This design was run with modified .lib files in place of the original ASAP7 PDK's. Gate delays, capacitances and power were changed (see the excerpt below), so these are not the results of the original ASAP7. The PDK's .lef, .gds and wire RC files are unchanged.

File: config.mk
export PLATFORM = asap7
export DESIGN_NAME = uart_tx_queue_flat
export DESIGN_NICKNAME = d
export VERILOG_FILES = /design/src/rtl/uart_tx_queue_if.sv /design/src/rtl/uart_tx_queue.sv /design/src/flat_wrapper.sv
export SDC_FILE = /design/constraint.sdc
export NUM_CORES = 1
export LEC_CHECK = 0
export ABC_AREA = 1
export BUFFER_PORTS_ARGS = -buffer_cell BUFx2_ASAP7_75t_R
export CORE_AREA = 0.8 0.8 17.5 17.7
export CORNER = TC
export CTS_BUF_LIST = BUFx4_ASAP7_75t_R BUFx8_ASAP7_75t_R BUFx16f_ASAP7_75t_R
export CTS_CLUSTER_SIZE = 8
export DETAILED_ROUTE_END_ITERATION = 7
export DIE_AREA = 0 0 18.3 18.5
export PLACE_DENSITY = 0.66
export SLEW_MARGIN = 20
export SYNTH_ARGS = -nofsm -noshare
export SYNTH_HDL_FRONTEND = slang
export SYNTH_SLANG_ARGS = --single-unit
export TC_NLDM_LIB_FILES = /design/modified/asap7sc7p5t_AO_RVT_TT_nldm_211120.lib /design/modified/asap7sc7p5t_INVBUF_RVT_TT_nldm_220122.lib /design/modified/asap7sc7p5t_OA_RVT_TT_nldm_211120.lib /design/modified/asap7sc7p5t_SIMPLE_RVT_TT_nldm_211120.lib /design/modified/asap7sc7p5t_SEQ_RVT_TT_nldm_220123.lib
File: constraint.sdc
# times in ps, capacitances in fF
create_clock -name clk -period 520 [get_ports clk]
set_clock_uncertainty 15 [all_clocks]
set_input_delay 0 -clock clk [delete_from_list [all_inputs] [get_ports clk]]
set_output_delay 0 -clock clk [all_outputs]
set_load 5 [all_outputs]
File: src/rtl/uart_tx_queue_if.sv
// rtl/uart_tx_queue_if.sv - write strobe, transmitter handshake and queue status bundle
interface uart_tx_queue_if #(
    parameter int ADDR_W = 4
);
    logic              wr_en;
    logic [7:0]        wr_data;
    logic              tx_active;
    logic              tx_done;
    logic              tx_dv;
    logic [7:0]        tx_byte;
    logic              full;
    logic              empty;
    logic [ADDR_W:0]   count;
    logic              overflow;
    logic              tx_timeout;

    modport master (
        output wr_en, wr_data, tx_active, tx_done,
        input  tx_dv, tx_byte, full, empty, count, overflow, tx_timeout
    );

    modport slave (
        input  wr_en, wr_data, tx_active, tx_done,
        output tx_dv, tx_byte, full, empty, count, overflow, tx_timeout
    );
endinterface

File: src/rtl/uart_tx_queue.sv
// rtl/uart_tx_queue.sv - circular byte FIFO feeding a UART transmitter via DV/Active/Done with timeout recovery
module uart_tx_queue #(
    parameter int DEPTH   = 16,
    parameter int ADDR_W  = 4,
    parameter int TIMEOUT = 10000
) (
    input  logic           clk,
    input  logic           rst_n,
    uart_tx_queue_if.slave bus
);
    localparam int CW = ADDR_W + 1;
    localparam int TW = (TIMEOUT > 1) ? $clog2(TIMEOUT) : 1;

    typedef enum logic [1:0] {IDLE, SEND, WAIT} state_t;

    state_t            state, state_next;
    logic [7:0]        mem [DEPTH];
    logic [ADDR_W-1:0] wr_ptr, rd_ptr;
    logic [TW-1:0]     timer;
    logic              push, pop, expire;
    logic [CW-1:0]     count_next;

    // full is the registered flag, so a write while full is dropped even if a pop happens this cycle
    assign push = bus.wr_en && !bus.full;

    always_ff @(posedge clk or negedge rst_n) begin
        if (!rst_n) state <= IDLE;
        else        state <= state_next;
    end

    always_comb begin
        state_next = state;
        pop        = 1'b0;
        expire     = 1'b0;
        unique case (state)
            IDLE: begin
                if (!bus.empty && !bus.tx_active) begin
                    pop        = 1'b1;
                    state_next = SEND;
                end
            end
            SEND: state_next = WAIT;
            WAIT: begin
                if (bus.tx_done) begin
                    state_next = IDLE;
                end else if (TIMEOUT != 0 && timer == TW'(TIMEOUT - 1)) begin
                    expire     = 1'b1;
                    state_next = IDLE;
                end
            end
            default: state_next = IDLE;
        endcase
    end

    always_comb begin
        count_next = bus.count;
        if (push && !pop)      count_next = bus.count + CW'(1);
        else if (!push && pop) count_next = bus.count - CW'(1);
    end

    always_ff @(posedge clk) begin
        if (push) mem[wr_ptr] <= bus.wr_data;
    end

    always_ff @(posedge clk or negedge rst_n) begin
        if (!rst_n) begin
            wr_ptr         <= '0;
            rd_ptr         <= '0;
            timer          <= '0;
            bus.tx_dv      <= 1'b0;
            bus.tx_byte    <= 8'h00;
            bus.full       <= 1'b0;
            bus.empty      <= 1'b1;
            bus.count      <= '0;
            bus.overflow   <= 1'b0;
            bus.tx_timeout <= 1'b0;
        end else begin
            if (push) wr_ptr <= wr_ptr + ADDR_W'(1);
            if (pop) begin
                bus.tx_byte <= mem[rd_ptr];
                rd_ptr      <= rd_ptr + ADDR_W'(1);
            end
            if (state == SEND)
                timer <= '0;
            else if (state == WAIT && !bus.tx_done && !expire)
                timer <= timer + TW'(1);
            bus.tx_dv      <= pop;
            bus.tx_timeout <= expire;
            bus.overflow   <= bus.wr_en && bus.full;
            bus.count      <= count_next;
            bus.full       <= (count_next == CW'(DEPTH));
            bus.empty      <= (count_next == '0);
        end
    end
endmodule
File: src/flat_wrapper.sv
// flat-port wrapper written by rule: the top's interface ports become plain ports
module uart_tx_queue_flat 
#(
    parameter int DEPTH   = 16,
    parameter int ADDR_W  = 4,
    parameter int TIMEOUT = 10000
)
  (clk, rst_n, bus_wr_en, bus_wr_data, bus_tx_active, bus_tx_done, bus_tx_dv, bus_tx_byte, bus_full, bus_empty, bus_count, bus_overflow, bus_tx_timeout);
  uart_tx_queue_if #(.ADDR_W(ADDR_W)) bus_i ();
  input  logic clk;
  input  logic rst_n;
  input wire logic [$bits(bus_i.wr_en)-1:0] bus_wr_en;
  input wire logic [$bits(bus_i.wr_data)-1:0] bus_wr_data;
  input wire logic [$bits(bus_i.tx_active)-1:0] bus_tx_active;
  input wire logic [$bits(bus_i.tx_done)-1:0] bus_tx_done;
  output wire logic [$bits(bus_i.tx_dv)-1:0] bus_tx_dv;
  output wire logic [$bits(bus_i.tx_byte)-1:0] bus_tx_byte;
  output wire logic [$bits(bus_i.full)-1:0] bus_full;
  output wire logic [$bits(bus_i.empty)-1:0] bus_empty;
  output wire logic [$bits(bus_i.count)-1:0] bus_count;
  output wire logic [$bits(bus_i.overflow)-1:0] bus_overflow;
  output wire logic [$bits(bus_i.tx_timeout)-1:0] bus_tx_timeout;
  assign bus_i.wr_en = bus_wr_en;
  assign bus_i.wr_data = bus_wr_data;
  assign bus_i.tx_active = bus_tx_active;
  assign bus_i.tx_done = bus_tx_done;
  assign bus_tx_dv = bus_i.tx_dv;
  assign bus_tx_byte = bus_i.tx_byte;
  assign bus_full = bus_i.full;
  assign bus_empty = bus_i.empty;
  assign bus_count = bus_i.count;
  assign bus_overflow = bus_i.overflow;
  assign bus_tx_timeout = bus_i.tx_timeout;
  uart_tx_queue #(.DEPTH(DEPTH), .ADDR_W(ADDR_W), .TIMEOUT(TIMEOUT)) u_core (.clk(clk), .rst_n(rst_n), .bus(bus_i));
endmodule
File: asap7_excerpts/config.mk
# From asap7/config.mk (excerpt)
# The design's config.mk overrides what is set with ?=.
export DONT_USE_CELLS          = *x1p*_ASAP7* *xp*_ASAP7*
export DONT_USE_CELLS          += SDF* ICG*
export PLACE_DENSITY ?= 0.60
export MIN_ROUTING_LAYER       ?= M2
export MIN_CLK_ROUTING_LAYER   ?= M4
export MAX_ROUTING_LAYER       ?= M7
File: asap7_excerpts/tech.lef
# From asap7/lef/asap7_tech_1x_201209.lef (excerpt)
LAYER M2
  TYPE ROUTING ;
  DIRECTION HORIZONTAL ;
  WIDTH 0.018 ;
  PITCH 0.045 0.036 ;
END M2
LAYER M3
  TYPE ROUTING ;
  DIRECTION VERTICAL ;
  PITCH 0.036 ;
  WIDTH 0.018 ;
END M3
LAYER M4
  TYPE ROUTING ;
  DIRECTION HORIZONTAL ;
  PITCH 0.048 ;
  WIDTH 0.024 ;
END M4
LAYER M5
  TYPE ROUTING ;
  DIRECTION VERTICAL ;
  PITCH 0.048 ;
  WIDTH 0.024 ;
END M5
LAYER M6
  TYPE ROUTING ;
  DIRECTION HORIZONTAL ;
  PITCH 0.064 ;
  WIDTH 0.032 ;
END M6
LAYER M7
  TYPE ROUTING ;
  DIRECTION VERTICAL ;
  PITCH 0.064 ;
  WIDTH 0.032 ;
  TYPE ROUTING ;
  DIRECTION VERTICAL ;
END M7
# From asap7/lef/asap7sc7p5t_28_R_1x_220121a.lef (excerpt)
SITE asap7sc7p5t
  CLASS CORE ;
  SIZE 0.054 BY 0.270 ;
END asap7sc7p5t
File: asap7_excerpts/setRC.tcl
# From asap7/setRC.tcl (excerpt)
# Resistance in kohm and capacitance in fF, per um of wire. Final timing uses extracted values instead.
set_layer_rc -layer M2 -resistance 4.62311E-02 -capacitance 1.84542E-01
set_layer_rc -layer M3 -resistance 3.63251E-02 -capacitance 1.53955E-01
set_layer_rc -layer M4 -resistance 2.03083E-02 -capacitance 1.89434E-01
set_layer_rc -layer M5 -resistance 1.93005E-02 -capacitance 1.71593E-01
set_layer_rc -layer M6 -resistance 1.18619E-02 -capacitance 1.76146E-01
set_layer_rc -layer M7 -resistance 1.25311E-02 -capacitance 1.47030E-01
set_wire_rc -signal -resistance 3.23151E-02 -capacitance 1.73323E-01
set_wire_rc -clock -resistance 5.13971E-02 -capacitance 1.44549E-01
File: asap7_excerpts/modified/cells.lib
/* modified .lib: these are not the original PDK's values */
/* Excerpt of the modified library that the flow read. It holds, for a selection of cell families,
   the type with the most instances after synthesis of run 1. It also covers part of the worst setup
   path after layout of run 1. Some of that path's arcs have their delay table, with only the index
   points near the path's slews and loads. Where several tables fit an arc's edges, the slowest sets
   its delay; tables that set no delay on this path are left out. Further tables are examples, with
   their first few index points only. All files have the units and conditions of the first.
   Everything else is left out. */
/* /design/modified/asap7sc7p5t_AO_RVT_TT_nldm_211120.lib (modified) */
library (asap7sc7p5t_AO_RVT_TT_nldm_211120) {
  delay_model : table_lookup;
  capacitive_load_unit (1,ff);
  leakage_power_unit : "1pW";
  time_unit : "1ps";
  voltage_unit : "1V";
  nom_voltage : 0.7;
  lu_table_template (delay_template_7x7_x1) {
    variable_1 : input_net_transition;
    variable_2 : total_output_net_capacitance;
  }
  power_lut_template (power_template_7x7_x1) {
    variable_1 : input_transition_time;
    variable_2 : total_output_net_capacitance;
  }
  cell (AO21x1_ASAP7_75t_R) {
    area : 0.08748;
    leakage_power () {
      value : 52.1732;
    }
    pin (Y) {
      direction : output;
      function : "(A1 * A2) + (B)";
      timing () {
        related_pin : "B";
        timing_sense : positive_unate;
        timing_type : combinational;
        when : "(!A1 * A2)";
        cell_fall (delay_template_7x7_x1) {
          index_1 ("40, 80");
          index_2 ("0.72, 1.44");
          values ( \
            "41.9655, 46.5089", \
            "50.9661, 55.7202" \
          );
        }
      }
      internal_power () {
        related_pin : "B";
        when : "(!A1 * !A2)";
        rise_power (power_template_7x7_x1) {
          index_1 ("5, 10, 20");
          index_2 ("0.72, 1.44, 2.88");
          values ( \
            "0.103093, 0.107229, 0.110614", \
            "0.0988502, 0.102752, 0.106262", \
            "0.0946927, 0.0979809, 0.10241" \
          );
        }
      }
    }
    pin (A1) {
      direction : input;
      capacitance : 0.583826;
      rise_capacitance : 0.583826;
      fall_capacitance : 0.574853;
    }
    pin (A2) {
      direction : input;
      capacitance : 0.598521;
      rise_capacitance : 0.598521;
      fall_capacitance : 0.59809;
    }
    pin (B) {
      direction : input;
      capacitance : 0.599274;
      rise_capacitance : 0.592735;
      fall_capacitance : 0.599274;
    }
  }
}
/* /design/modified/asap7sc7p5t_INVBUF_RVT_TT_nldm_220122.lib (modified) */
library (asap7sc7p5t_INVBUF_RVT_TT_nldm_211120) {
  lu_table_template (delay_template_7x7_x1) {
    variable_1 : input_net_transition;
    variable_2 : total_output_net_capacitance;
  }
  cell (BUFx2_ASAP7_75t_R) {
    area : 0.0729;
    leakage_power () {
      value : 96.8625;
    }
    pin (Y) {
      direction : output;
      function : "A";
      timing () {
        related_pin : "A";
        timing_sense : positive_unate;
        timing_type : combinational;
        cell_fall (delay_template_7x7_x1) {
          index_1 ("5, 10, 20");
          index_2 ("1.44, 2.88");
          values ( \
            "21.9781, 25.6061", \
            "23.9836, 27.6374", \
            "28.3628, 31.9147" \
          );
        }
      }
    }
    pin (A) {
      direction : input;
      capacitance : 0.641135;
      rise_capacitance : 0.641135;
      fall_capacitance : 0.641076;
    }
  }
  cell (INVx1_ASAP7_75t_R) {
    area : 0.04374;
    leakage_power () {
      value : 24.5562;
    }
    pin (Y) {
      direction : output;
      function : "!A";
      timing () {
        related_pin : "A";
        timing_sense : negative_unate;
        timing_type : combinational;
        cell_rise (delay_template_7x7_x1) {
          index_1 ("5, 10");
          index_2 ("0.72, 1.44, 2.88");
          values ( \
            "7.18344, 10.2349, 16.1985", \
            "9.04733, 12.0805, 18.0054" \
          );
        }
      }
    }
    pin (A) {
      direction : input;
      capacitance : 0.545537;
      rise_capacitance : 0.545537;
      fall_capacitance : 0.545289;
    }
  }
}
/* /design/modified/asap7sc7p5t_OA_RVT_TT_nldm_211120.lib (modified) */
library (asap7sc7p5t_OA_RVT_TT_nldm_211120) {
  lu_table_template (delay_template_7x7_x1) {
    variable_1 : input_net_transition;
    variable_2 : total_output_net_capacitance;
  }
  cell (OAI21x1_ASAP7_75t_R) {
    area : 0.11664;
    leakage_power () {
      value : 70.0425;
    }
    pin (Y) {
      direction : output;
      function : "(!A1 * !A2) + (!B)";
      timing () {
        related_pin : "A1";
        timing_sense : negative_unate;
        timing_type : combinational;
        cell_rise (delay_template_7x7_x1) {
          index_1 ("5, 10, 20");
          index_2 ("0.72, 1.44");
          values ( \
            "13.4311, 17.1358", \
            "15.4032, 19.1451", \
            "19.4938, 23.4299" \
          );
        }
      }
    }
    pin (A1) {
      direction : input;
      capacitance : 1.13465;
      rise_capacitance : 1.13465;
      fall_capacitance : 1.11899;
    }
    pin (A2) {
      direction : input;
      capacitance : 0.971547;
      rise_capacitance : 0.971547;
      fall_capacitance : 0.97147;
    }
    pin (B) {
      direction : input;
      capacitance : 1.2757;
      rise_capacitance : 1.27352;
      fall_capacitance : 1.2757;
    }
  }
}
/* /design/modified/asap7sc7p5t_SIMPLE_RVT_TT_nldm_211120.lib (modified) */
library (asap7sc7p5t_SIMPLE_RVT_TT_nldm_211120) {
  lu_table_template (delay_template_7x7_x1) {
    variable_1 : input_net_transition;
    variable_2 : total_output_net_capacitance;
  }
  power_lut_template (power_template_7x7_x1) {
    variable_1 : input_transition_time;
    variable_2 : total_output_net_capacitance;
  }
  cell (AND2x6_ASAP7_75t_R) {
    area : 0.17496;
    pin (Y) {
      direction : output;
      function : "(A * B)";
      timing () {
        related_pin : "B";
        timing_sense : positive_unate;
        timing_type : combinational;
        cell_rise (delay_template_7x7_x1) {
          index_1 ("20, 40");
          index_2 ("5.76, 11.52, 23.04");
          values ( \
            "37.1083, 43.2538, 54.1508", \
            "44.5375, 50.662, 61.6254" \
          );
        }
      }
    }
    pin (A) {
      direction : input;
      capacitance : 1.05376;
      rise_capacitance : 1.05376;
      fall_capacitance : 1.0294;
    }
    pin (B) {
      direction : input;
      capacitance : 1.0157;
      rise_capacitance : 1.01503;
      fall_capacitance : 1.0157;
    }
  }
  cell (AND3x1_ASAP7_75t_R) {
    area : 0.08748;
    leakage_power () {
      value : 75.57;
    }
    pin (Y) {
      direction : output;
      function : "(A * B * C)";
      timing () {
        related_pin : "A";
        timing_sense : positive_unate;
        timing_type : combinational;
        cell_rise (delay_template_7x7_x1) {
          index_1 ("20, 40, 80");
          index_2 ("2.88, 5.76, 11.52, 23.04");
          values ( \
            "46.7522, 61.9957, 91.522, 150.144", \
            "53.2878, 68.5585, 98.0364, 156.676", \
            "61.8667, 77.4413, 107.309, 165.995" \
          );
        }
      }
    }
    pin (A) {
      direction : input;
      capacitance : 0.607448;
      rise_capacitance : 0.606775;
      fall_capacitance : 0.607448;
    }
    pin (B) {
      direction : input;
      capacitance : 0.569605;
      rise_capacitance : 0.569605;
      fall_capacitance : 0.557334;
    }
    pin (C) {
      direction : input;
      capacitance : 0.568859;
      rise_capacitance : 0.568859;
      fall_capacitance : 0.555455;
    }
  }
  cell (NAND2x1_ASAP7_75t_R) {
    area : 0.08748;
    leakage_power () {
      value : 63.8648;
    }
    pin (Y) {
      direction : output;
      function : "(!A) + (!B)";
      timing () {
        related_pin : "A";
        timing_sense : negative_unate;
        timing_type : combinational;
        cell_rise (delay_template_7x7_x1) {
          index_1 ("5, 10, 20");
          index_2 ("0.72, 1.44");
          values ( \
            "20.1316, 25.8821", \
            "23.4594, 29.3988", \
            "30.5564, 36.3837" \
          );
        }
      }
    }
    pin (A) {
      direction : input;
      capacitance : 1.00008;
      rise_capacitance : 1.00008;
      fall_capacitance : 0.963511;
    }
    pin (B) {
      direction : input;
      capacitance : 1.00023;
      rise_capacitance : 0.998731;
      fall_capacitance : 1.00023;
    }
  }
  cell (NOR2x1_ASAP7_75t_R) {
    area : 0.08748;
    leakage_power () {
      value : 42.6727;
    }
    pin (Y) {
      direction : output;
      function : "(!A * !B)";
      timing () {
        related_pin : "B";
        timing_sense : negative_unate;
        timing_type : combinational;
        cell_fall (delay_template_7x7_x1) {
          index_1 ("160, 320");
          index_2 ("0.72, 1.44, 2.88");
          values ( \
            "39.3838, 50.883, 69.0459", \
            "53.0939, 68.7431, 92.9805" \
          );
        }
      }
      internal_power () {
        related_pin : "B";
        rise_power (power_template_7x7_x1) {
          index_1 ("5, 10");
          index_2 ("0.72, 1.44");
          values ( \
            "0.376334, 0.383709", \
            "0.364402, 0.375751" \
          );
        }
      }
    }
    pin (A) {
      direction : input;
      capacitance : 1.0314;
      rise_capacitance : 0.992655;
      fall_capacitance : 1.0314;
    }
    pin (B) {
      direction : input;
      capacitance : 1.0477;
      rise_capacitance : 1.0477;
      fall_capacitance : 1.04515;
    }
  }
  cell (OR3x1_ASAP7_75t_R) {
    area : 0.08748;
    leakage_power () {
      value : 55.3204;
    }
    pin (Y) {
      direction : output;
      function : "(A) + (B) + (C)";
      timing () {
        related_pin : "A";
        timing_sense : positive_unate;
        timing_type : combinational;
        cell_rise (delay_template_7x7_x1) {
          index_1 ("5, 10, 20");
          index_2 ("0.72, 1.44");
          values ( \
            "23.4163, 28.8024", \
            "26.3655, 31.7414", \
            "31.4255, 36.8144" \
          );
        }
      }
    }
    pin (A) {
      direction : input;
      capacitance : 0.65066;
      rise_capacitance : 0.65066;
      fall_capacitance : 0.648353;
    }
    pin (B) {
      direction : input;
      capacitance : 0.608368;
      rise_capacitance : 0.595917;
      fall_capacitance : 0.608368;
    }
    pin (C) {
      direction : input;
      capacitance : 0.608683;
      rise_capacitance : 0.59507;
      fall_capacitance : 0.608683;
    }
  }
  cell (TIEHIx1_ASAP7_75t_R) {
    area : 0.04374;
    leakage_power () {
      value : 0.68393;
    }
    pin (H) {
      direction : output;
      function : "1";
    }
  }
  cell (XOR2x2_ASAP7_75t_R) {
    area : 0.16038;
    leakage_power () {
      value : 100.504;
    }
    pin (Y) {
      direction : output;
      function : "(A * !B) + (!A * B)";
      timing () {
        related_pin : "A";
        timing_sense : positive_unate;
        timing_type : combinational;
        when : "!B";
        cell_rise (delay_template_7x7_x1) {
          index_1 ("5, 10");
          index_2 ("1.44, 2.88, 5.76");
          values ( \
            "25.0851, 29.3394, 36.6306", \
            "26.3987, 30.6501, 37.9412" \
          );
        }
      }
    }
    pin (A) {
      direction : input;
      capacitance : 0.95767;
      rise_capacitance : 0.872713;
      fall_capacitance : 0.95767;
    }
    pin (B) {
      direction : input;
      capacitance : 1.01091;
      rise_capacitance : 1.01091;
      fall_capacitance : 1.00291;
    }
  }
}
/* /design/modified/asap7sc7p5t_SEQ_RVT_TT_nldm_220123.lib (modified) */
library (asap7sc7p5t_SEQ_RVT_TT_nldm_220123) {
  lu_table_template (delay_template_7x7) {
    variable_1 : input_net_transition;
    variable_2 : total_output_net_capacitance;
  }
  power_lut_template (passive_power_template_7x1) {
    variable_1 : input_transition_time;
  }
  cell (DFFASRHQNx1_ASAP7_75t_R) {
    area : 0.37908;
    pin (QN) {
      direction : output;
      function : "IQN";
      timing () {
        related_pin : "CLK";
        timing_sense : non_unate;
        timing_type : rising_edge;
        cell_rise (delay_template_7x7) {
          index_1 ("10, 20");
          index_2 ("1.44, 2.88, 5.76");
          values ( \
            "64.5971, 74.0707, 89.7306", \
            "68.3408, 77.8042, 93.4587" \
          );
        }
      }
    }
    pin (CLK) {
      direction : input;
      capacitance : 0.407351;
      rise_capacitance : 0.407351;
      fall_capacitance : 0.405764;
    }
    pin (D) {
      direction : input;
      capacitance : 0.494278;
      rise_capacitance : 0.494278;
      fall_capacitance : 0.491704;
    }
    pin (RESETN) {
      direction : input;
      capacitance : 0.651015;
      rise_capacitance : 0.651015;
      fall_capacitance : 0.648845;
    }
    pin (SETN) {
      direction : input;
      capacitance : 0.949916;
      rise_capacitance : 0.947971;
      fall_capacitance : 0.949916;
    }
    ff (IQN,IQNN) {
      clear : "!SETN";
      clocked_on : "CLK";
      next_state : "!D";
      preset : "!RESETN";
    }
  }
  cell (DFFHQNx1_ASAP7_75t_R) {
    area : 0.2916;
    leakage_power () {
      value : 144.734;
    }
    pin (QN) {
      direction : output;
      function : "IQN";
    }
    pin (CLK) {
      direction : input;
      capacitance : 0.417768;
      rise_capacitance : 0.417531;
      fall_capacitance : 0.417768;
      internal_power () {
        when : "(!D * !QN)";
        fall_power (passive_power_template_7x1) {
          index_1 ("5, 10, 20");
          values ( \
            "0.591052, 0.587517, 0.581441" \
          );
        }
      }
    }
    pin (D) {
      direction : input;
      capacitance : 0.491763;
      rise_capacitance : 0.491763;
      fall_capacitance : 0.489021;
    }
    ff (IQN,IQNN) {
      clocked_on : "CLK";
      next_state : "!D";
    }
  }
}
(results with the modified .lib)
; ---- Word-level counts from Yosys, hierarchy flattened
; Memories as Yosys holds them, arrays and structs flattened. A register that Yosys moved wholly into a read port is not among the register bits.
; Index checks and enable logic that the tools add are counted.
[totals]
memories = 1
out_inout_bits = 18
word_cells = 56
reg_bits = 34
mem_bits_rw = 128
[op_classes]
n_addsub = 5
reduce_logical = 19
eq_ne = 6
mux = 15
[mem_list]
columns = name, depth, width, read_ports, rd_ports_with_merged_regs, wr, line
row1 = u_core.mem, 16, 8, 1, 1, 1, uart_tx_queue.sv:17  ; logic [7:0] mem [DEPTH];
[ops]
columns = op, n
row1 = $mux 14, 2
row2 = $add 14x1->14 const B, 1
row3 = $eq 14x14->1 const B, 1
row4 = $mux 5, 2
row5 = $add 4x1->4 const B, 2
row6 = $logic_not 1->1, 8
row7 = $logic_and 1x1->1, 7
row8 = $mux 1, 7
row9 = $mux 2, 3
row10 = $pmux 2 s3, 1
row11 = $add 5x1->5 const B, 1
row12 = $eq 5x5->1 const B, 1
row13 = $logic_not 5->1, 1
row14 = $sub 5x1->5 const B, 1
row15 = $ne 3x2->1 const B, 1
row16 = $eq 2x1->1 const B, 1
row17 = $eq 2x2->1 const B, 1
row18 = $logic_not 2->1, 1
row19 = $ne 2x1->1 const B, 1
row20 = $reduce_and 2->1, 1
row21 = $reduce_bool 2->1, 1

; ---- Longest topological paths before layout
; Gate-level depths: netlist of run 1.
[depth]
ltp_word = 8
ltp_mapped = 9
ltp_nobuf = 9

; ---- Worst setup path after synthesis of run 1
; No wires, ideal clock.
[synth_timing]
path_kind = register to register
startpoint = reg, netlist name u_core.bus.count[1]
endpoint = reg, netlist name u_core.bus.empty
setup_time_ps = 25.2
path_buffers = 0
slack_ps = 139.4
required_time_ps = 479.8
synth_period_minus_slack_ps = 380.6
path_stages_with_launch = 8
arrival_ps = 340.4
path_cell_list = DFFASRHQNx1 -> INVx1 -> AND3x1 -> XOR2x2 -> NAND2x1 -> OAI21x1 -> NOR2x2 -> AND3x2
[synth_via]
elab_chain_cells = 4
[synth_lines]
columns = item, line
row1 = $sub 5x1->5, uart_tx_queue.sv:58  ; else if (!push && pop) count_next = bus.count - CW'(1);
row2 = $mux 5, uart_tx_queue.sv:58
row3 = $mux 5 *, uart_tx_queue.sv:57  ; if (push && !pop) count_next = bus.count + CW'(1);
row4 = net u_core.count_next[3], uart_tx_queue.sv:21  ; logic [CW-1:0] count_next;
row5 = $logic_not 5->1 *, uart_tx_queue.sv:92  ; bus.empty <= (count_next == '0);
; Mark *: on every way through the listed nets, which the timed path passes. The rest lies on a longest branch.
; A chain may end at the register's enable or synchronous reset.

; ---- Worst setup path after layout of run 1
[layout_timing]
startpoint = reg, netlist name u_core.bus.full
endpoint = mem u_core.mem[11][7]
[layout_via]
elab_chain_cells = 4
[layout_lines]
columns = item, line
row1 = $logic_not 1->1, uart_tx_queue.sv:24  ; assign push = bus.wr_en && !bus.full;
row2 = $logic_and 1x1->1, uart_tx_queue.sv:24
row3 = $mux 1, uart_tx_queue.sv:62  ; if (push) mem[wr_ptr] <= bus.wr_data;
row4 = $mux 1 (implied by the code), uart_tx_queue.sv:62
row5 = end: declaration, uart_tx_queue.sv:17
; Every way passes these cells.

; ---- The excerpt's cells in the synthesized netlist of run 1
[synth_cell_usage]
columns = cell, n, total_area_um2
row1 = AO21x1, 231, 20.208
row2 = NOR2x1, 176, 15.396
row3 = DFFHQNx1, 128, 37.325
row4 = INVx1, 95, 4.155
row5 = BUFx2, 53, 3.864
row6 = AND3x1, 52, 4.549
row7 = OAI21x1, 50, 5.832
row8 = DFFASRHQNx1, 42, 15.921
row9 = XOR2x2, 11, 1.764
row10 = NAND2x1, 4, 0.350
row11 = AND2x6, 1, 0.175
row12 = OR3x1, 1, 0.087
row13 = TIEHIx1, 1, 0.044
row14 = other types (17), 91, 10.687
row15 = total, 936, 120.358

; ---- Cell delays on the worst setup path of the routed design of run 1
; Extracted parasitics: loads include the wires, and delays are computed at the effective capacitance, not at the whole load.
[layout_path_start]
path_kind = register to register
launch_clock_arrival_ps = 140.8
[layout_path_arcs]
columns = cell, pins, edges, input_wire_delay_ps, in_slew_ps, fanout, load_cap_fF, arc_delay_ps, t_out_ps
row1 = DFFASRHQNx1, CLK to QN, rise to rise, 0.0, 18.2, 2, 1.78, 69.9, 210.6
row2 = AND2x6, B to Y, rise to rise, 0.2, 33.0, 9, 10.55, 46.4, 257.2
row3 = AND3x1, A to Y, rise to rise, 1.1, 30.9, 6, 5.68, 64.6, 322.9
row4 = AND3x1, A to Y, rise to rise, 1.2, 73.6, 16, 15.08, 121.8, 445.9
row5 = NOR2x1, B to Y, rise to fall, 3.8, 186.3, 1, 0.69, 41.1, 490.9
row6 = AO21x1, B to Y, fall to fall, 0.0, 47.8, 1, 0.70, 43.6, 534.5
row7 = BUFx2, A to Y, fall to fall, 0.1, 19.0, 1, 0.54, 25.7, 560.2
[layout_capture]
arrival_ps = 560.3
required_time_ps = 637.5
slack_ps = 77.2

(results with the modified .lib)
==> impl_metrics.py, run 1 <==
metrics = {
    "outcome": {
        "outcome": "complete, no violations",
    },
    "die": {
        "chipHeight_um": 18.50,
        "core-area_um2": 279.3,
        "num_ports": 31,
        "design.die.area_um2": 338.6,
        "die_x_um": 18.30,
        "initial_utilization_pct": 43.09,
        "row_count": 62,
    },
    "placement": {
        "port_buffers": 30,
        "dpl.hpwl_um": 1516,
        "place_area_um2": 124.2,
        "cells_after_dpl": 1078,
        "finalWeightedCongestion": 0.5679,
        "pre_cts_slack_ps": 102.2,
    },
    "pwr": {
        "report.power.total_mw": 2.452,
        "power_density_nw_per_um2": 18020,
        "cellLeakagePower_nw": 60.05,
        "vdd_drop_max_mv": 6.113,
    },
    "flow_run": {
        "max_cap_violations": 0,
    },
    "setup_path": {
        "worstPathArrival_ps": 560,
        "setup.worst_path.class": "register to register",
        "critPathCaptureType": "register",
        "critical_path.max_fanout": 16,
        "r2r_slack_ps": 77,
        "regToRegEndpoint": "u_core.mem[11][7]$_DFFE_PP_",
        "critical_path.startpoint": "u_core.bus.full$_DFF_PN0_",
        "reg2regPathDepth": 6,
        "critPathCapture": "u_core.mem[11][7]$_DFFE_PP_",
        "worstPathRequired_ps": 638,
        "r2r-start": "u_core.bus.full$_DFF_PN0_",
        "launching_element_type_of_the_critical_path": "register",
    },
    "layout": {
        "diodes": 0,
        "final_layout_size_suffix_gt1_share_pct": 18.51,
        "nets": 1059,
        "final_design_area_no_fill_um2": 136.1,
        "post-route-util_pct": 48.71,
        "syn_to_final_growth_pct": 13.05,
        "post_layout_nonfiller_instances": 1183,
    },
    "yosys": {
        "synth_largest_type_area_fraction_pct": 31.01,
        "synth.distinct_cells": 30,
        "syn_inst": 936,
        "synthDominantAreaCellType": "DFFHQNx1",
        "netlist_top_cells_count": "AO21x1 (231), NOR2x1 (176), DFFHQNx1 (128), INVx1 (95), BUFx2 (53)",
        "syn_area_um2": 120.4,
        "largest_cells_by_area_after_synthesis": "DFFHQNx1 (31%), AO21x1 (17%), DFFASRHQNx1 (13%)",
        "synth-main-ff-cell": "DFFHQNx1",
        "yosys.cell_count.top_type": "AO21x1",
        "synth.yosys.warnings": 1,
        "synth_register_bits": 170,
        "post_synth.cell_area_avg_um2": 0.1286,
        "ys_async_sr_fraction_pct": 24.71,
        "seq_area_frac_synth_pct": 44.24,
    },
    "cts": {
        "clock-sinks": 170,
        "post_cts_resized": 0,
        "cts_tree": "built",
        "tritoncts.num_buffers": 17,
        "clock_tree.root_cell": "BUFx4",
        "clk-insertion-delay-late_ps": 142,
        "cts.htree.levels": 4,
        "clkTransAtPathRegs_ps": 19,
        "cts.path.max_buffers": 2,
    },
    "drt": {
        "routedWlPerCell_um": 2.007,
        "drt_first_iter_violations": 167,
        "routed_wirelength_um": 2374,
        "routed_via_density": 6.788,
        "detail_route.drc_violations": 0,
        "drtPass1Iterations": 4,
        "drtAntennaViolNets": 0,
        "dr_total_vias": 8030,
    },
    "sta": {
        "timing.final.setup_violations": 0,
        "maxSlewHeadroom_pct": 35.09,
        "final_critical_path_share_of_the_clock_period_pct": 85.15,
        "timing.setup.tns_ps": 0,
        "timing.fmax_mhz": 2259,
        "grt_setup_unrepaired": "no",
        "transition_time_at_the_pin_with_the_least_slew_margin_ps": 207.7,
        "final.setup.worst_slack_ps": 77.24,
        "timing_max_transition_violations_final": 0,
        "final-hold-violation-count": 0,
        "post-route-min-period_ps": 442.8,
        "timing.hold.ws_ps": 3.016,
    },
    "grt": {
        "grt_overflow_total": 0,
        "grt_use_total_pct": 8.694,
        "wire_length_of_the_first_global_routing_pass_um": 3745,
        "grt_pass1_vias": 7284,
        "largest_net_degree_at_the_start_of_global_routing": 53,
    },
    "min_path": {
        "min-delay-path-class": "primary input to register",
    },
}
-- state kept, by name (all words and copies together) (netlist names), 2 cells and up --
| name | count |
|---|---|
| u_core.bus.tx_byte | 8 |
| u_core.state | 2 |
| u_core.mem | 128 |
| u_core.timer | 14 |
| u_core.wr_ptr | 4 |
| u_core.rd_ptr | 4 |
| u_core.bus.count | 5 |
-- cell type report --
cell class              count  area (um2)
inverters                  99       4.476
tie cells                  42       1.837
clock buffers              19       5.584
clock inverters            13      0.9769
flip-flops and latches    170       53.25
repair buffers            116       8.704
well taps                 124       3.616
multi-input cells         600       57.62
fillers                  1394       143.3
-- worst min-delay path by stage --
stage | from | endpoint | cells after the start
after floorplan | rst_n | u_core.bus.empty$_DFF_PN1_ | 0
after global placement | bus_wr_en | u_core.bus.overflow$_DFF_PN0_ | 2
after detailed placement | bus_wr_en | u_core.bus.overflow$_DFF_PN0_ | 2
after CTS | bus_wr_data[0] | u_core.mem[3][0]$_DFFE_PP_ | 6
after global routing | bus_wr_data[0] | u_core.mem[3][0]$_DFFE_PP_ | 6
final | bus_wr_data[0] | u_core.mem[3][0]$_DFFE_PP_ | 6
-- layout by cell type (no fill, tap or decap), types with 8 or more instances in the layout --
cell / Yosys / final
TIEHIx1: 1 / 42
AO21x1: 231 / 231
AOI21x1: 22 / 22
BUFx2: 53 / 103
BUFx3: 13 / 12
DFFHQNx1: 128 / 128
AOI221x1: 8 / 8
INVx1: 95 / 96
AND3x1: 52 / 52
BUFx16f: 0 / 16
NOR2x1: 176 / 176
OAI21x1: 50 / 50
AND2x2: 18 / 18
XOR2x2: 11 / 11
DFFASRHQNx1: 42 / 42
-- per-layer routing --
metal / vias up / wire (um) / track usage [%]
M7: - / 0 / 0
M6: 0 / 0 / 0
M5: 0 / 30 / 1.748
M4: 33 / 176 / 1.710
M3: 305 / 1130 / 17.14
M2: 4450 / 1038 / 21.79
M1: 3242 / - / -
-- where the power goes --
| part | leakage (nW) | switching (mW) | internal [mW] |
|---|---|---|---|
| combinational | 30.4 | 0.523 | 0.588 |
| clock | 6.74 | 0.162 | 0.301 |
| sequential | 22.9 | 0.149 | 0.728 |
| total | 60.1 | 0.835 | 1.62 |
-- repair_timing --
| item | in CTS | in global routing |
|---|---|---|
| hold endpoints to repair | 207 | 0 |
| setup buffers | 0 | 0 |
| hold buffers | 73 | 0 |
-- worst max-delay path, cell delays in order, from the launching register on --
cell         delay (ps)
DFFASRHQNx1          70
AND2x6               46
AND3x1               65
AND3x1              122
NOR2x1               41
AO21x1               44
BUFx2                26
-- logic make-up (layout without fill, tap and decap cells) --
kind of cell              Yosys count  count (layout)  synth area share [%]
AOI/OAI and AO/OA                 323             323                 26.44
xor gates and xnor gates           11              11                 1.466
buffers and inverters             165             247                 7.850
DFF                               170             170                 44.24
other                               1              42               0.03634
and+or+nand+nor                   266             266                 19.96
No activity file was read; power rests on OpenSTA's default activity.
==> run 2: changes to the inputs <==
--- a/config.mk
+++ b/config.mk
@@ -13,7 +13,9 @@
 export CTS_CLUSTER_SIZE = 8
 export DETAILED_ROUTE_END_ITERATION = 7
 export DIE_AREA = 0 0 18.3 18.5
+export GPL_TIMING_DRIVEN = 0
 export PLACE_DENSITY = 0.66
+export RECOVER_POWER = 25
 export SLEW_MARGIN = 20
 export SYNTH_ARGS = -nofsm -noshare
 export SYNTH_HDL_FRONTEND = slang
(results with the modified .lib)
==> run 2 against run 1 <==
Compared with the run above: highest routed layer unchanged; non-clock buffer count increased by 61; flip-flop and latch count did not move; clock power rose by 5.6%; register-to-register slack got worse by 3 ps; first-iteration DRC count decreased by 2.4%; die area unchanged; largest cell class unchanged; clock-buffer cell count grew 1; fmax down 0.71%; hold slack worse by 1.7 ps; sequential power fell by 0.8%; combinational power increased by 4%; via count is 5.1% higher.
==> impl_metrics.py, run 2 (synthesized netlist as in run 1, its figures left out) <==
metrics = {
    "sta": {
        "final-hold-violation-count": 0,
        "timing_max_transition_violations_final": 0,
        "maxSlewHeadroom_pct": 37.65,
        "post-route-min-period_ps": 445.9,
        "timing.fmax_mhz": 2242,
        "final_critical_path_share_of_the_clock_period_pct": 85.76,
        "transition_time_at_the_pin_with_the_least_slew_margin_ps": 199.5,
        "timing.setup.tns_ps": 0,
        "grt_setup_unrepaired": "no",
        "timing.final.setup_violations": 0,
        "final.setup.worst_slack_ps": 74.05,
    },
    "cts": {
        "post_cts_resized": 0,
        "postCtsSetupRepairBufs": 0,
        "clk-insertion-delay-late_ps": 143,
        "clkTransAtPathRegs_ps": 20,
        "clock-sinks": 170,
        "cts.htree.levels": 4,
        "cts_tree": "built",
        "clock_tree.root_cell": "BUFx4",
        "cts.path.max_buffers": 2,
        "tritoncts.num_buffers": 17,
        "postCtsHoldBufs": 81,
    },
    "outcome": {
        "outcome": "complete, no violations",
    },
    "layout": {
        "regMostFlops": "u_core.mem",
        "layout.cells.most_common": "AO21x1",
        "post_layout_nonfiller_instances": 1244,
        "diodes": 0,
        "final_layout_size_suffix_gt1_share_pct": 22.95,
        "syn_to_final_growth_pct": 16.94,
        "final_design_area_no_fill_um2": 140.7,
        "most-common-layout-cells": "AO21x1 (231), NOR2x1 (176), BUFx2 (164)",
        "largest_reg_flops": 128,
        "biggest_registers_after_layout": "u_core.mem: 128 flops, u_core.timer: 14 flops, u_core.bus.tx_byte: 8 flops",
        "nets": 1120,
    },
    "grt": {
        "grt_overflow_total": 0,
        "grt_use_total_pct": 9.392,
        "wire_length_of_the_first_global_routing_pass_um": 4012,
        "grt_pass1_vias": 7639,
        "largest_net_degree_at_the_start_of_global_routing": 42,
    },
    "die": {
        "core-area_um2": 279.3,
        "chipHeight_um": 18.50,
        "die_x_um": 18.30,
        "initial_utilization_pct": 43.09,
        "design.die.area_um2": 338.6,
        "row_count": 62,
        "num_ports": 31,
    },
    "setup_path": {
        "critical_path.max_fanout": 10,
        "worstPathArrival_ps": 566,
        "worstPathRequired_ps": 640,
        "setup.worst_path.class": "register to register",
        "timing.critical_path.slowest_stage_cell": "DFFASRHQNx1",
        "launching_element_type_of_the_critical_path": "register",
        "crit_top_cell": "BUFx2",
        "cp_cell_sequence": "AND2x2 -> AND3x1 -> AND3x1 -> BUFx2 -> BUFx2 -> NOR2x1 -> AO21x1 -> BUFx2",
        "critPathCaptureType": "register",
        "max_incr_delay_on_cp_ps": 68,
        "critPathBufInv": 3,
        "worst_path_top_cell_family_by_delay": "simple AND/OR/NAND/NOR gates",
    },
    "pwr": {
        "power_density_nw_per_um2": 17810,
        "seq_power_share_pct": 34.7,
        "power.combinational.fraction_pct": 45.8,
        "share_clk_of_total_power_pct": 19.5,
        "p_sw_mw": 0.8552,
        "cellLeakagePower_nw": 64.52,
        "power_switching_share_pct": 34.12,
        "report.power.total_mw": 2.506,
        "int_pwr_mw": 1.651,
        "vdd_drop_max_mv": 7.571,
    },
    "drt": {
        "dr_total_vias": 8440,
        "drtPass1Iterations": 4,
        "detail_route.drc_violations": 0,
        "routedWlPerCell_um": 2.048,
        "routed_via_density": 6.785,
        "m2_wirelength_um": 1096,
        "routed_wirelength_um": 2548,
        "drt_first_iter_violations": 163,
        "m3WireLength_um": 1253,
        "drtAntennaViolNets": 0,
        "m4WireLength_um": 170,
    },
    "placement": {
        "finalWeightedCongestion": 0.5831,
        "port_buffers": 30,
        "dpl.hpwl_um": 1780,
        "cells_after_dpl": 1131,
        "place_area_um2": 128.0,
        "pre_cts_slack_ps": 90.95,
    },
    "flow_run": {
        "max_cap_violations": 0,
    },
    "min_path": {
        "min-delay-path-class": "primary input to register",
    },
}
[run 2: cell count changes in the layout (fill, tap and decap cells not counted), sizes merged]
cell / change
INV: -1
BUF: +62
[run 2: routing by layer]
| metal | vias to the layer above | part of all wire, % | track usage (%) |
|---|---|---|---|
| M1 | 3364 | - | - |
| M2 | 4695 | 43 | 23.29 |
| M3 | 347 | 49 | 18.88 |
| M4 | 34 | 6.7 | 1.940 |
| M5 | 0 | 1.1 | 1.579 |
| M6 | 0 | 0 | 0 |
| M7 | - | 0 | 0 |
[run 2: path summary, 6_finish.rpt]
path                       cells after the start                   startpoint  slack (ps)                                end
max                                            8    u_core.bus.full$_DFF_PN0_          74         u_core.mem[4][6]$_DFFE_PP_
min                                            7               bus_wr_data[0]           1         u_core.mem[3][0]$_DFFE_PP_
max reg2reg                                    8    u_core.bus.full$_DFF_PN0_          74         u_core.mem[4][6]$_DFFE_PP_
min reg2reg                                    1  u_core.timer[2]$_DFFE_PN0P_          54        u_core.timer[2]$_DFFE_PN0P_
max in group asynchronous                     12                        rst_n         321  u_core.bus.tx_byte[2]$_DFFE_PN0P_
min in group asynchronous                     11                        rst_n          28         u_core.bus.empty$_DFF_PN1_
[run 2: metrics by stage]
| stage | utilization [%] | hold WS, ps |
|---|---|---|
| finish | 50.39 | 1.312 |
| global route | 50.39 | 1.687 |
| CTS | 50.42 | 0.06978 |
| detailed placement | 45.81 | 20.42 |
| global placement | 45.81 | 19.99 |
| floorplan | - | -44.60 |
[run 2: power groups by stage]
stage	clock [mW]	sequential, mW	combinational, mW
finish	0.489	0.870	1.15
global route	0.505	0.881	1.20
CTS	0.491	0.870	1.15
detailed placement	0	0.885	1.12
global placement	0	0.886	1.11
floorplan	0	0.871	0.986
[run 2: layout make-up]
cell class,instances,area (um2)
fill,1442,138.6
multi-input combinational,600,57.53
sequential,170,53.25
timing repair buffer,111,8.092
clock buffer,20,5.905
buffer,66,5.001
inverter,99,4.447
tap,124,3.616
tie,42,1.837
clock inverter,12,1.064
[run 2: worst register-to-register path, stage delays in order (launching register included)]
cell and delay [ps]:
DFFASRHQNx1 68, AND2x2 58, AND3x1 65, AND3x1 49, BUFx2 46, BUFx2 52, NOR2x1 24, AO21x1 37
BUFx2 25
==> run 3: changes to the inputs <==
--- a/config.mk
+++ b/config.mk
@@ -7,14 +7,14 @@
 export LEC_CHECK = 0
 export ABC_AREA = 1
 export BUFFER_PORTS_ARGS = -buffer_cell BUFx2_ASAP7_75t_R
-export CORE_AREA = 0.8 0.8 17.5 17.7
+export CORE_AREA = 0.8 0.8 16.5 16.7
 export CORNER = TC
 export CTS_BUF_LIST = BUFx4_ASAP7_75t_R BUFx8_ASAP7_75t_R BUFx16f_ASAP7_75t_R
 export CTS_CLUSTER_SIZE = 8
 export DETAILED_ROUTE_END_ITERATION = 7
-export DIE_AREA = 0 0 18.3 18.5
+export DIE_AREA = 0 0 17.3 17.5
 export GPL_TIMING_DRIVEN = 0
-export PLACE_DENSITY = 0.66
+export PLACE_DENSITY = 0.73
 export RECOVER_POWER = 25
 export SLEW_MARGIN = 20
 export SYNTH_ARGS = -nofsm -noshare
(results with the modified .lib)
==> run 3 against run 2 <==
Compared with the run above: register-to-register slack lost 3 ps; fmax is 0.56% lower; worst setup slack lost 2.5 ps; flip-flop and latch count unchanged; critical path depth is the same; wire length is 1.2% higher; sequential power about the same; global-route usage increased by 1.2 points; final cell count is the same; via count up 1.5%; largest cell class unchanged; core utilization rose by 7.0 points.
==> impl_metrics.py, run 3 (synthesized netlist as in run 1, its figures left out) <==
metrics = {
    "layout": {
        "nets": 1128,
        "regMostFlops": "u_core.mem",
        "final_layout_size_suffix_gt1_share_pct": 23.32,
        "diodes": 0,
        "post-route-util_pct": 57.40,
        "multi_input_comb_area_um2": 57.53,
        "layout.cells.most_common": "AO21x1",
        "final_design_area_no_fill_um2": 140.8,
        "register_area_um2": 53.25,
        "most-common-layout-cells": "AO21x1 (231), NOR2x1 (176), BUFx2 (172)",
        "biggest_registers_after_layout": "u_core.mem: 128 flops, u_core.timer: 14 flops, u_core.bus.tx_byte: 8 flops",
        "largest_reg_flops": 128,
        "post_layout_nonfiller_instances": 1244,
        "syn_to_final_growth_pct": 16.95,
        "filler_cell_count": 1253,
    },
    "sta": {
        "maxSlewHeadroom_pct": 35.99,
        "final-hold-violation-count": 0,
        "grt_setup_unrepaired": "no",
        "final_critical_path_share_of_the_clock_period_pct": 86.24,
        "timing.final.setup_violations": 0,
        "final.setup.worst_slack_ps": 71.53,
        "post-route-min-period_ps": 448.5,
        "timing.setup.tns_ps": 0,
        "timing_max_transition_violations_final": 0,
        "timing.fmax_mhz": 2230,
        "timing.hold.ws_ps": 2.819,
        "transition_time_at_the_pin_with_the_least_slew_margin_ps": 204.8,
    },
    "placement": {
        "port_buffers": 30,
        "place_area_um2": 127.7,
        "finalWeightedCongestion": 0.5973,
        "pre_cts_slack_ps": 96.48,
        "cells_after_dpl": 1123,
        "dpl.hpwl_um": 1758,
    },
    "grt": {
        "wire_length_of_the_first_global_routing_pass_um": 4030,
        "grt_use_total_pct": 10.60,
        "grt_overflow_total": 0,
        "largest_net_degree_at_the_start_of_global_routing": 42,
        "grt_pass1_vias": 7838,
    },
    "cts": {
        "clk-insertion-delay-late_ps": 155,
        "cts_tree": "built",
        "tritoncts.num_buffers": 17,
        "clock-sinks": 170,
        "cts.htree.levels": 4,
        "postCtsSetupRepairBufs": 0,
        "cts.path.max_buffers": 2,
        "clock_tree.root_cell": "BUFx4",
        "clkTransAtPathRegs_ps": 19,
    },
    "setup_path": {
        "reg2regPathDepth": 8,
        "r2r_slack_ps": 72,
        "worstPathRequired_ps": 640,
        "setup.worst_path.class": "register to register",
        "worstPathArrival_ps": 569,
        "launching_element_type_of_the_critical_path": "register",
        "critical_path.max_fanout": 10,
        "critPathCaptureType": "register",
    },
    "drt": {
        "routedWlPerCell_um": 2.072,
        "drtAntennaViolNets": 0,
        "m3WireLength_um": 1287,
        "routed_via_density": 6.888,
        "m4WireLength_um": 229,
        "dr_total_vias": 8569,
        "drtPass1Iterations": 4,
        "routed_wirelength_um": 2578,
        "drt_first_iter_violations": 130,
        "m2_wirelength_um": 1019,
        "detail_route.drc_violations": 0,
    },
    "flow_run": {
        "max_cap_violations": 0,
    },
    "die": {
        "design.die.area_um2": 302.8,
        "row_count": 58,
        "die_x_um": 17.30,
        "initial_utilization_pct": 49.08,
        "core-area_um2": 245.2,
        "num_ports": 31,
        "chipHeight_um": 17.50,
    },
    "pwr": {
        "report.power.total_mw": 2.494,
        "vdd_drop_max_mv": 5.593,
        "cellLeakagePower_nw": 64.53,
        "power_density_nw_per_um2": 17720,
    },
    "min_path": {
        "min-delay-path-class": "primary input to register",
        "hold_path_depth": 7,
    },
    "outcome": {
        "outcome": "complete, no violations",
    },
}
-- run 3: critical path, stage by stage, from the launching register on --
cell and delay, ps:
DFFASRHQNx1 67, AND2x2 59, AND3x1 62, AND3x1 49
BUFx2 46, BUFx2 50, NOR2x1 24, AO21x1 37
BUFx2 24
-- run 3: layout make-up --
| cell class | count | share of cell area [%] |
|---|---|---|
| multi-input combinational | 600 | 40.87 |
| sequential | 170 | 37.83 |
| timing repair buffer | 119 | 6.163 |
| clock buffer | 20 | 4.092 |
| buffer | 66 | 3.553 |
| inverter | 99 | 3.139 |
| tap | 116 | 2.403 |
| tie | 42 | 1.305 |
| clock inverter | 12 | 0.6422 |
-- run 3: layer usage --
layer,global-route usage (%),part of all wire (%),vias up
M5,2.119,1.6,0
M2,25.58,40,4691
M1,-,-,3380
M6,0,0,0
M7,0,0,-
M3,21.63,50,452
M4,2.316,8.9,46
-- run 3: what timing repair did --
item	4_1_cts	5_1_grt
hold endpoints to repair	207	0
hold buffers	89	0
resized for setup	0	0
setup endpoints to repair	0	0
-- run 3: where the power goes --
group / internal (mW) / total (mW) / leakage (nW) / switching, mW
Combinational: 0.605 / 1.15 / 34.8 / 0.545
Clock: 0.310 / 0.473 / 6.87 / 0.163
Sequential: 0.728 / 0.871 / 22.9 / 0.143
-- run 3: final timing paths --
kind	from	end
hold reg to reg	u_core.timer[2]$_DFFE_PN0P_	u_core.timer[2]$_DFFE_PN0P_
max in group asynchronous	rst_n	u_core.bus.tx_byte[6]$_DFFE_PN0P_
setup / recovery	u_core.bus.full$_DFF_PN0_	u_core.mem[4][7]$_DFFE_PP_
setup reg to reg	u_core.bus.full$_DFF_PN0_	u_core.mem[4][7]$_DFFE_PP_
min in group asynchronous	rst_n	u_core.bus.empty$_DFF_PN1_
hold / removal	bus_wr_data[6]	u_core.mem[8][6]$_DFFE_PP_
